**src/rtl/mlp_loop_seq.sv**
```systemverilog
// Run-time-bounded (q, n, i) nested-loop index sequencer for the MLP datapath.
// A start/busy/done handshake frames each job; stall holds the stream and abort cancels it.
module mlp_loop_seq #(
  parameter int QW = 4,
  parameter int NW = 8,
  parameter int IW = 4
) (
  input  logic          clk,
  input  logic          rst,
  input  logic          start,
  input  logic [QW-1:0] q_max,
  input  logic [NW-1:0] n_max,
  input  logic [IW-1:0] i_max,
  input  logic          stall,
  input  logic          abort,
  output logic [QW-1:0] q,
  output logic [NW-1:0] n,
  output logic [IW-1:0] i,
  output logic          valid,
  output logic          q_first,
  output logic          q_last,
  output logic          n_last,
  output logic          i_last,
  output logic          busy,
  output logic          done,
  output logic          err
);

  typedef enum logic [1:0] {IDLE, RUN, DONE} state_t;

  state_t        state_reg, state_next;
  logic [QW-1:0] q_reg, q_next, q_max_reg, q_max_next;
  logic [NW-1:0] n_reg, n_next, n_max_reg, n_max_next;
  logic [IW-1:0] i_reg, i_next, i_max_reg, i_max_next;
  logic          err_reg, err_next;

  always_ff @(posedge clk) begin
    if (rst) begin
      state_reg <= IDLE;
      q_reg     <= QW'(1);
      n_reg     <= NW'(1);
      i_reg     <= IW'(1);
      q_max_reg <= '0;
      n_max_reg <= '0;
      i_max_reg <= '0;
      err_reg   <= 1'b0;
    end else begin
      state_reg <= state_next;
      q_reg     <= q_next;
      n_reg     <= n_next;
      i_reg     <= i_next;
      q_max_reg <= q_max_next;
      n_max_reg <= n_max_next;
      i_max_reg <= i_max_next;
      err_reg   <= err_next;
    end
  end

  always_comb begin
    state_next = state_reg;
    q_next     = q_reg;
    n_next     = n_reg;
    i_next     = i_reg;
    q_max_next = q_max_reg;
    n_max_next = n_max_reg;
    i_max_next = i_max_reg;
    err_next   = 1'b0;
    if (abort) begin
      state_next = IDLE;
      q_next     = QW'(1);
      n_next     = NW'(1);
      i_next     = IW'(1);
    end else begin
      case (state_reg)
        IDLE: begin
          if (start) begin
            if (q_max != '0 && n_max != '0 && i_max != '0) begin
              q_max_next = q_max;
              n_max_next = n_max;
              i_max_next = i_max;
              q_next     = QW'(1);
              n_next     = NW'(1);
              i_next     = IW'(1);
              state_next = RUN;
            end else begin
              err_next = 1'b1;
            end
          end
        end
        RUN: begin
          // Equality compares keep every index within its bound at full width.
          if (!stall) begin
            if (q_reg != q_max_reg) begin
              q_next = q_reg + QW'(1);
            end else begin
              q_next = QW'(1);
              if (n_reg != n_max_reg) begin
                n_next = n_reg + NW'(1);
              end else begin
                n_next = NW'(1);
                if (i_reg != i_max_reg) begin
                  i_next = i_reg + IW'(1);
                end else begin
                  i_next     = IW'(1);
                  state_next = DONE;
                end
              end
            end
          end
        end
        DONE:    state_next = IDLE;
        default: state_next = IDLE;
      endcase
    end
  end

  assign q       = q_reg;
  assign n       = n_reg;
  assign i       = i_reg;
  assign valid   = (state_reg == RUN);
  assign busy    = (state_reg == RUN);
  assign done    = (state_reg == DONE);
  assign err     = err_reg;
  assign q_first = valid && (q_reg == QW'(1));
  assign q_last  = valid && (q_reg == q_max_reg);
  assign n_last  = valid && (n_reg == n_max_reg);
  assign i_last  = valid && (i_reg == i_max_reg);

endmodule

```
**config.mk**
```make
export PLATFORM = asap7
export DESIGN_NAME = mlp_loop_seq
export DESIGN_NICKNAME = d
export VERILOG_FILES = /design/src/rtl/mlp_loop_seq.sv
export SDC_FILE = /design/constraint.sdc
export NUM_CORES = 1
export LEC_CHECK = 0
export ABC_AREA = 1
export BUFFER_PORTS_ARGS = -buffer_cell BUFx3_ASAP7_75t_R
export CAP_MARGIN = 20
export CORE_UTILIZATION = 50
export CORNER = BC
export CTS_CLUSTER_DIAMETER = 10
export DETAILED_ROUTE_END_ITERATION = 6
export GPL_ROUTABILITY_DRIVEN = 0
export GPL_TIMING_DRIVEN = 0
export PLACE_DENSITY = 0.7
export SYNTH_ARGS = -nofsm -noshare
export SYNTH_HDL_FRONTEND = slang
export SYNTH_SLANG_ARGS = --single-unit
```
**constraint.sdc**
```tcl
# times in ps, capacitances in fF
create_clock -name clk -period 290 [get_ports clk]
set_input_delay 87 -clock clk [delete_from_list [all_inputs] [get_ports clk]]
set_output_delay 87 -clock clk [all_outputs]
set_load 10 [all_outputs]
```
== Word level (Yosys, flattened, before mapping) ==
Cells that the tools add are included.
Storage, ports and cells
  bits in registers: 35
  latch bits: 0
  memory bits (writable): 0
  memory bits (read-only): 0
  bits of input ports: 21
  output and inout port bits: 24
  word-level logic and storage cells: 71
  memories: 0
Operators by class
  add/sub/neg operators: 3
  $mul: 0
  div/mod/pow operators: 0
  magnitude comparators: 0
  equality and inequality tests: 15
  shifts and indexed selects: 0
  mux-type cells: 24
  bitwise gates (word level): 3
  reductions and logical operators: 18
Operators by type and width (number)
  2-to-1 mux 8 bit: 5
  2-to-1 mux 4 bit: 8
  one-hot mux 4 bit (2 select lines): 2
  one-hot mux 8 bit (2 select lines): 1
  2-to-1 mux 2 bit: 6
  inequality test 2 bit (second input constant): 6
  AND reduction 6 bit: 2
  adder 4 x 1 -> 4 bit (second input constant): 2
  adder 8 x 1 -> 8 bit (second input constant): 1
  equality test 4 bit: 2
  equality test 8 bit: 1
  inequality test 4 bit: 2
  inequality test 8 bit: 1
  AND reduction 4 bit: 2
  nonzero test 4 bit: 2
  nonzero test 8 bit: 1
  logical AND 1 bit: 6
  AND reduction 5 bit: 1
  equality test 4 x 1 -> 1 bit (second input constant): 1
  one-hot mux 2 bit (2 select lines): 1
  OR reduction 4 bit: 1
  NOT 1 bit: 3
  equality test 2 x 1 -> 1 bit (second input constant): 1
  equality test 2 bit (second input constant): 1
  4 further kinds: 4

== Logic depth before layout (Yosys ltp) ==
Gate-level depths: netlist (run 1).
  depth after elaboration: 6
  gate-level depth with buffers: 9
  depth with buffers taken out: 9

== Worst setup path before layout (run 1) ==
OpenSTA, ideal clock, no wires.
  kind: register to output
  start point: register state_reg[1]
  end point: output q_first
  data arrival time: 158.3 ps
  data required time: 203.0 ps
  slack: 44.7 ps
  stages on the path, launching flop included: 4
  path buffers: 0
  cell sequence: DFFHQNx1 -> INVx4 -> NOR2x2 -> AND5x1
On the way
  word-level cells in the longest chain between the ends: 2
Ends and longest elaborated chain
  from (decl): line 31  | state_t state_reg, state_next;
  from (signal assigned): line 48  | state_reg <= state_next;
  equality test 2 x 1 -> 1 bit
  net busy: line 24  | output logic busy,
  logical AND 1 bit: line 124  | assign q_first = valid && (q_reg == QW'(1));
  to (decl): line 20  | output logic q_first,
The timed path passes the listed nets, and every way through them passes these cells.

== Worst setup path in the final report (run 1) ==
  start point: register n_reg[4] (netlist: n[4])
  end point: output n_last
On the way
  word-level cells in the longest chain between the ends: 2
Ends and longest elaborated chain
  from (decl): line 33  | logic [NW-1:0] n_reg, n_next, n_max_reg, n_max_next;
  from (signal assigned): line 50  | n_reg <= n_next;
  equality test 8 bit: line 126  | assign n_last = valid && (n_reg == n_max_reg);
  logical AND 1 bit: line 126
  to (decl): line 22  | output logic n_last,
Every way passes these cells.

==> metrics.txt, run 1 <==
FMAX 3580 MHz; pre-CTS setup slack 34.0 ps; WP data arrival approximately 190 ps; M3 Use GR 13.6%; Nets approximately 350; Die Ht 10.5 µm; M3 wire len 267 µm; maximum vdd drop 3.09 mV; initial DRC count 30; CTS Hold Bufs 0; critical-path maximum fanout 5; outcome completed; Mapped Nets 304; TritonCTS Buffers 5; reg-to-reg slack, setup 73 ps; clock transition at the registers of the reported paths 25 ps; share of layout cells above drive strength 1 39.5%; most used routing layer M2; Post-Route Setup TNS 0 ps; Tcrit/Tclk final between 90 and 100%; top cell type by total area after synthesis DFFHQNx1; Fin. Hold Viols 0; multi-input logic area 23.8 µm²; average cell area after synthesis 0.127 µm²; M2 Use GR 16.4%; die extent in x 10.5 µm; Synth Register Bits 35; Routed WL 592 µm; fin area between 40 and 50 µm²; DRT Pass-1 Iters 3; Slew headroom 75.8%; Netlist cell types 26; depth of the most critical reg-to-reg path 8; max-cap viol count 0; top post-synthesis cells by area DFFHQNx1, NAND2x1, NOR2x1; Die Area about 110 µm²; min-delay src q_max_reg[3]; type of origin of the critical path register; Max Buffers Root-to-Sink 2; global-route wire length before repair 1010 µm; Syn Inst Count 283; Area Overhead vs Synth 17.7%; R2R Path End i[0]; Min-Delay Endpoint q_max_reg[3]; Synth top area share roughly 28%; RSZ-0062 raised after global routing no; root buf cell BUFx2; critical path capture point type output port; sequential share of the synthesized area 28.4%; via count roughly 2,300; post-DR vias/cell 5.72; row count 31; clock latency on the worst-skew pair 38 ps; H-tree levels 2; number of remaining DRC errors 0; Ports 45; ANT cells 0; Slew @ Worst Pin 77.6 ps; Core Area 70.5 µm²; reg2reg start state_reg[1]; Seq. cell area 10.2 µm²; final setup vio count 0; GRT overflow 0; Synth Warn # 1; WL per Instance 1.49 µm; Pins Over Slew Limit 0; Pwr Density 10,700 nW/µm²; Setup CP Type register to output port; vias in the first global route 2,287; FILL cells between 300 and 400; PortBufs 43; M2 wire length 265 µm; Critical Path RT 203 ps; setup ws final 10.8 ps; CTS tree built; synthesized area ~36 µm²; HPWL after DPL roughly 500 µm; setup skew after layout 2.82 ps; Leak Pwr 28.7 nW; Starting Density 50.9%; largest net degree at the start of global routing 12; DP Area 41.5 µm²; hold crit path type register to register; Routed Antenna Nets 0; routed wl M4 33 µm; hold path cells 2; grt M4 use 2.53%; Tot GR Track Use slightly above 7%; clk sinks 35; min Tclk post-route between 200 and 300 ps
[synth_stat cells]
| library cell | n |
|---|---|
| XOR2x2 | 21 |
| OR4x1 | 1 |
| DFFHQNx1 | 35 |
| BUFx3 | 1 |
| AND3x1 | 1 |
| NAND3x1 | 10 |
| XOR2x1 | 1 |
| AND2x2 | 5 |
| OR2x2 | 2 |
| AOI21x1 | 16 |
| AND4x1 | 1 |
| NOR2x2 | 6 |
| AOI22x1 | 1 |
| AND4x2 | 1 |
| NOR3x1 | 1 |
| INVx1 | 21 |
| XNOR2x2 | 13 |
| AND5x1 | 2 |
| NAND2x2 | 2 |
| OA21x2 | 17 |
| INVx4 | 3 |
| OAI21x1 | 9 |
| BUFx5 | 1 |
| NOR2x1 | 46 |
| BUFx2 | 7 |
| NAND2x1 | 59 |
[power breakdown]
part           internal (W)  switching [W]  leakage, nW
sequential         0.000190     0.00000664         5.73
combinational     0.0000556      0.0000813         22.4
clock             0.0000552      0.0000622        0.533
[timing repair]
action,in CTS,in global routing
gates resized for setup,0,2
endpoints found under the setup margin,0,1
setup buffers,0,0
[critical path, stage by stage (launching register included)]
cell and delay [ps]:
DFFHQNx2 54, XNOR2x2 29, NAND2x1 10, NOR2x1 11, NAND2x1 15, NOR2x1 10, BUFx3 22
[area by class of cell]
| cell class | count | share of cell area, % |
|---|---|---|
| plain buffers | 9 | 1.69 |
| clock buffers | 8 | 1.76 |
| multi-input cells | 215 | 56.3 |
| flip-flops and latches | 35 | 24.2 |
| inverters | 24 | 2.80 |
| repair buffers | 43 | 8.91 |
| well taps | 62 | 4.28 |
[cell usage in the layout (no fill, tap or decap), types with 9 or more instances in the layout]
master / count
DFFHQNx1: 33
XNOR2x2: 13
NAND2x1: 59
NAND3x1: 10
OA21x2: 17
BUFx2: 14
NOR2x1: 46
INVx1: 21
BUFx3: 44
XOR2x2: 21
AOI21x1: 16
OAI21x1: 9
[metrics by stage]
| step | total power (W) | util [%] | hold WS (ps) | instances |
|---|---|---|---|---|
| after floorplan | 0.000318 | - | 48.7 | 283 |
| after global placement | 0.000341 | 58.8 | 50.4 | 388 |
| after detailed placement | 0.000342 | 58.8 | 50.9 | 388 |
| after CTS | 0.000454 | 59.9 | 51.7 | 396 |
| after global routing | 0.000465 | 59.9 | 53.5 | 396 |
| final | 0.000451 | 59.9 | 51.3 | 396 |
[logic make-up (layout without fill, tap and decap cells)]
family                 after synthesis  after routing  share of synthesized area, %
AO/OA/AOI/OAI                       43             43                          13.4
XOR/XNOR                            35             35                          15.7
buffers and inverters               33             84                          5.28
flip-flops                          35             35                          28.4
AND/OR/NAND/NOR                    137            137                          37.2
[metal layers]
| layer | vias to the layer above | part of all wire, % |
|---|---|---|
| M7 | - | 0 |
| M6 | 0 | 0 |
| M5 | 0 | 4.4 |
| M4 | 30 | 5.6 |
| M3 | 78 | 45 |
| M2 | 1178 | 45 |
| M1 | 981 | - |
[worst max-delay path by stage]
stage               slack (ps)    startpoint      endpoint  cells after the start
finish                      11          n[4]        n_last                      6
global route                 3          n[4]        n_last                      6
detailed placement          34      n_max[4]  n_max_reg[7]                     10
global placement            34      n_max[4]  n_max_reg[1]                     10
CTS                          5          n[4]        n_last                      6
floorplan                   45  state_reg[1]       q_first                      3
(Power assumes the default switching activity.)
==> run 2: changes to the inputs <==
==> constraint.sdc (replaced) <==
# times in ps, capacitances in fF
create_clock -name clk -period 290 [get_ports clk]
set_input_delay 43.5 -clock clk [delete_from_list [all_inputs] [get_ports clk]]
set_output_delay 43.5 -clock clk [all_outputs]
set_load 10 [all_outputs]
==> run 2 against run 1 <==
  * Wire length unchanged
  * Global-route usage unchanged
  * Critical path type unchanged
  * Maximum frequency increased by 16%
  * Via count about the same
  * Sequential share of layout area decreased by 0.052 points
  * Design area about the same
  * Clock power about the same
  * Largest cell class unchanged
  * Register-to-register slack about the same
  * Die area unchanged
  * Count of clock-buffer cells in the layout unchanged
  * Critical endpoint unchanged
  * Final cell count unchanged
==> metrics.txt, run 2 (synthesis results as in run 1) <==
setup skew after layout a little under 3 ps; row count 31; FILL cells 397; critical path capture point type output port; M2 wire length about 260 µm; Reg power frac 43.6%; Max Buffers Root-to-Sink 2; WP data arrival just under 200 ps; Pint 0.000301 W; Tot GR Track Use under 10%; share of layout cells above drive strength 1 38.9%; die extent in x 10.5 µm; CTS Hold Bufs 0; most frequent cells in the layout NAND2x1, NOR2x1, BUFx3, DFFHQNx1; min Tclk post-route around 240 ps; number of remaining DRC errors 0; initial DRC count 30; Ports 45; Leak Pwr 28.6 nW; HPWL after DPL 498 µm; clock power share 26.0%; largest net degree at the start of global routing 12; DRT Pass-1 Iters 3; ANT cells 0; M3 wire len 267 µm; Setup CP Type register to output port; maximum vdd drop 3.09 mV; routed wl M4 33 µm; Pins Over Slew Limit 0; uppermost layer routed M5; global-route wire length before repair between 1000 and 1500 µm; clk sinks 35; hold_ws 13.8 ps; final setup vio count 0; max-cap viol count 0; Switch Pwr between 0.00015 and 0.0002 W; FMAX 4160 MHz; critical-path maximum fanout 5; RSZ-0062 raised after global routing no; Post-Layout Cell Count roughly 400; TritonCTS Buffers 5; Area Overhead vs Synth 17.6%; Critical Path RT 247 ps; outcome completed; most common cell after layout, fill and taps aside NAND2x1; Starting Density about 51%; Tcrit/Tclk final 82.9%; Inst Count DP 388; GRT overflow 0; Slew @ Worst Pin a little under 80 ps; Core Area approximately 71 µm²; Nets 354; Max stage delay cell, worst path DFFHQNx1; setup bufs post-CTS 0; H-tree levels 2; clock transition at the registers of the reported paths 25 ps; Tot Pwr 0.000451 W; clock latency on the worst-skew pair 38 ps; WL per Instance 1.49 µm; post-cts gate resize count 0; Crit path largest cell delay 57 ps; CP cell instances XNOR2x2 > NAND2x1 > NOR2x1 > NAND2x1 > NOR2x1 > BUFx3; Slew headroom 75.8%; switch share roughly a third; PortBufs 43; Logic pwr share between 30% and 40%; vias in the first global route 2,287; Die Ht 10.5 µm; post-DR vias/cell 5.73; Post-Route Setup TNS 0 ps; Die Area 110 µm²; Routed Antenna Nets 0; via count ~2,300; Fin. Hold Viols 0; hold crit path type input port to register; type of origin of the critical path register; Pwr Density about 11,000 nW/µm²; root buf cell BUFx2; Routed WL 592 µm; CTS tree built
-- run 2: layout make-up --
class                           count  area (µm²)  share of cell area [%]
Multi-Input combinational cell    215        23.8                    56.4
Sequential cell                    35        10.2                    24.2
Timing Repair Buffer               43        3.76                    8.91
Tap cell                           62        1.81                    4.28
Inverter                           24        1.18                    2.80
Clock buffer                        8       0.744                    1.76
Buffer                              9       0.714                    1.69
-- run 2: power by group through the flow --
stage               clock network, W  registers, W  logic, W
floorplan                          0      0.000203  0.000115
global placement                   0      0.000204  0.000137
CTS                         0.000119      0.000197  0.000138
global route                0.000126      0.000197  0.000142
finish                      0.000117      0.000197  0.000137
detailed placement                 0      0.000204  0.000138
-- run 2: path summary, 6_finish.rpt --
check	from	endpoint	slack, ps	cells past startpoint
hold reg to reg	q_max_reg[3]	q_max_reg[3]	51	2
setup reg to reg	state_reg[1]	i[0]	73	8
hold / removal	start	err	14	2
setup / recovery	n[4]	n_last	50	6
-- run 2: critical path: cells and delay by family, from the launching register on --
kind                   cells  cell delay, ps
flip-flops                 1              57
AND/OR/NAND/NOR            4              46
XOR/XNOR                   1              31
buffers and inverters      1              22
-- run 2: layer usage --
metal  GRT usage (%)  up-vias
M7                 0        -
M6                 0        0
M5              2.41        0
M4              2.53       30
M3              13.6       78
M2              16.4     1179
M1                 -      981
-- run 2: stage by stage --
stage | utilization (%) | setup slack (ps) | cell area, µm²
floorplan | - | 72.6 | 35.9
global placement | 58.8 | 69.3 | 41.5
detailed placement | 58.8 | 68.8 | 41.5
CTS | 59.9 | 48.1 | 42.2
global route | 59.9 | 41.8 | 42.2
finish | 59.9 | 49.7 | 42.2
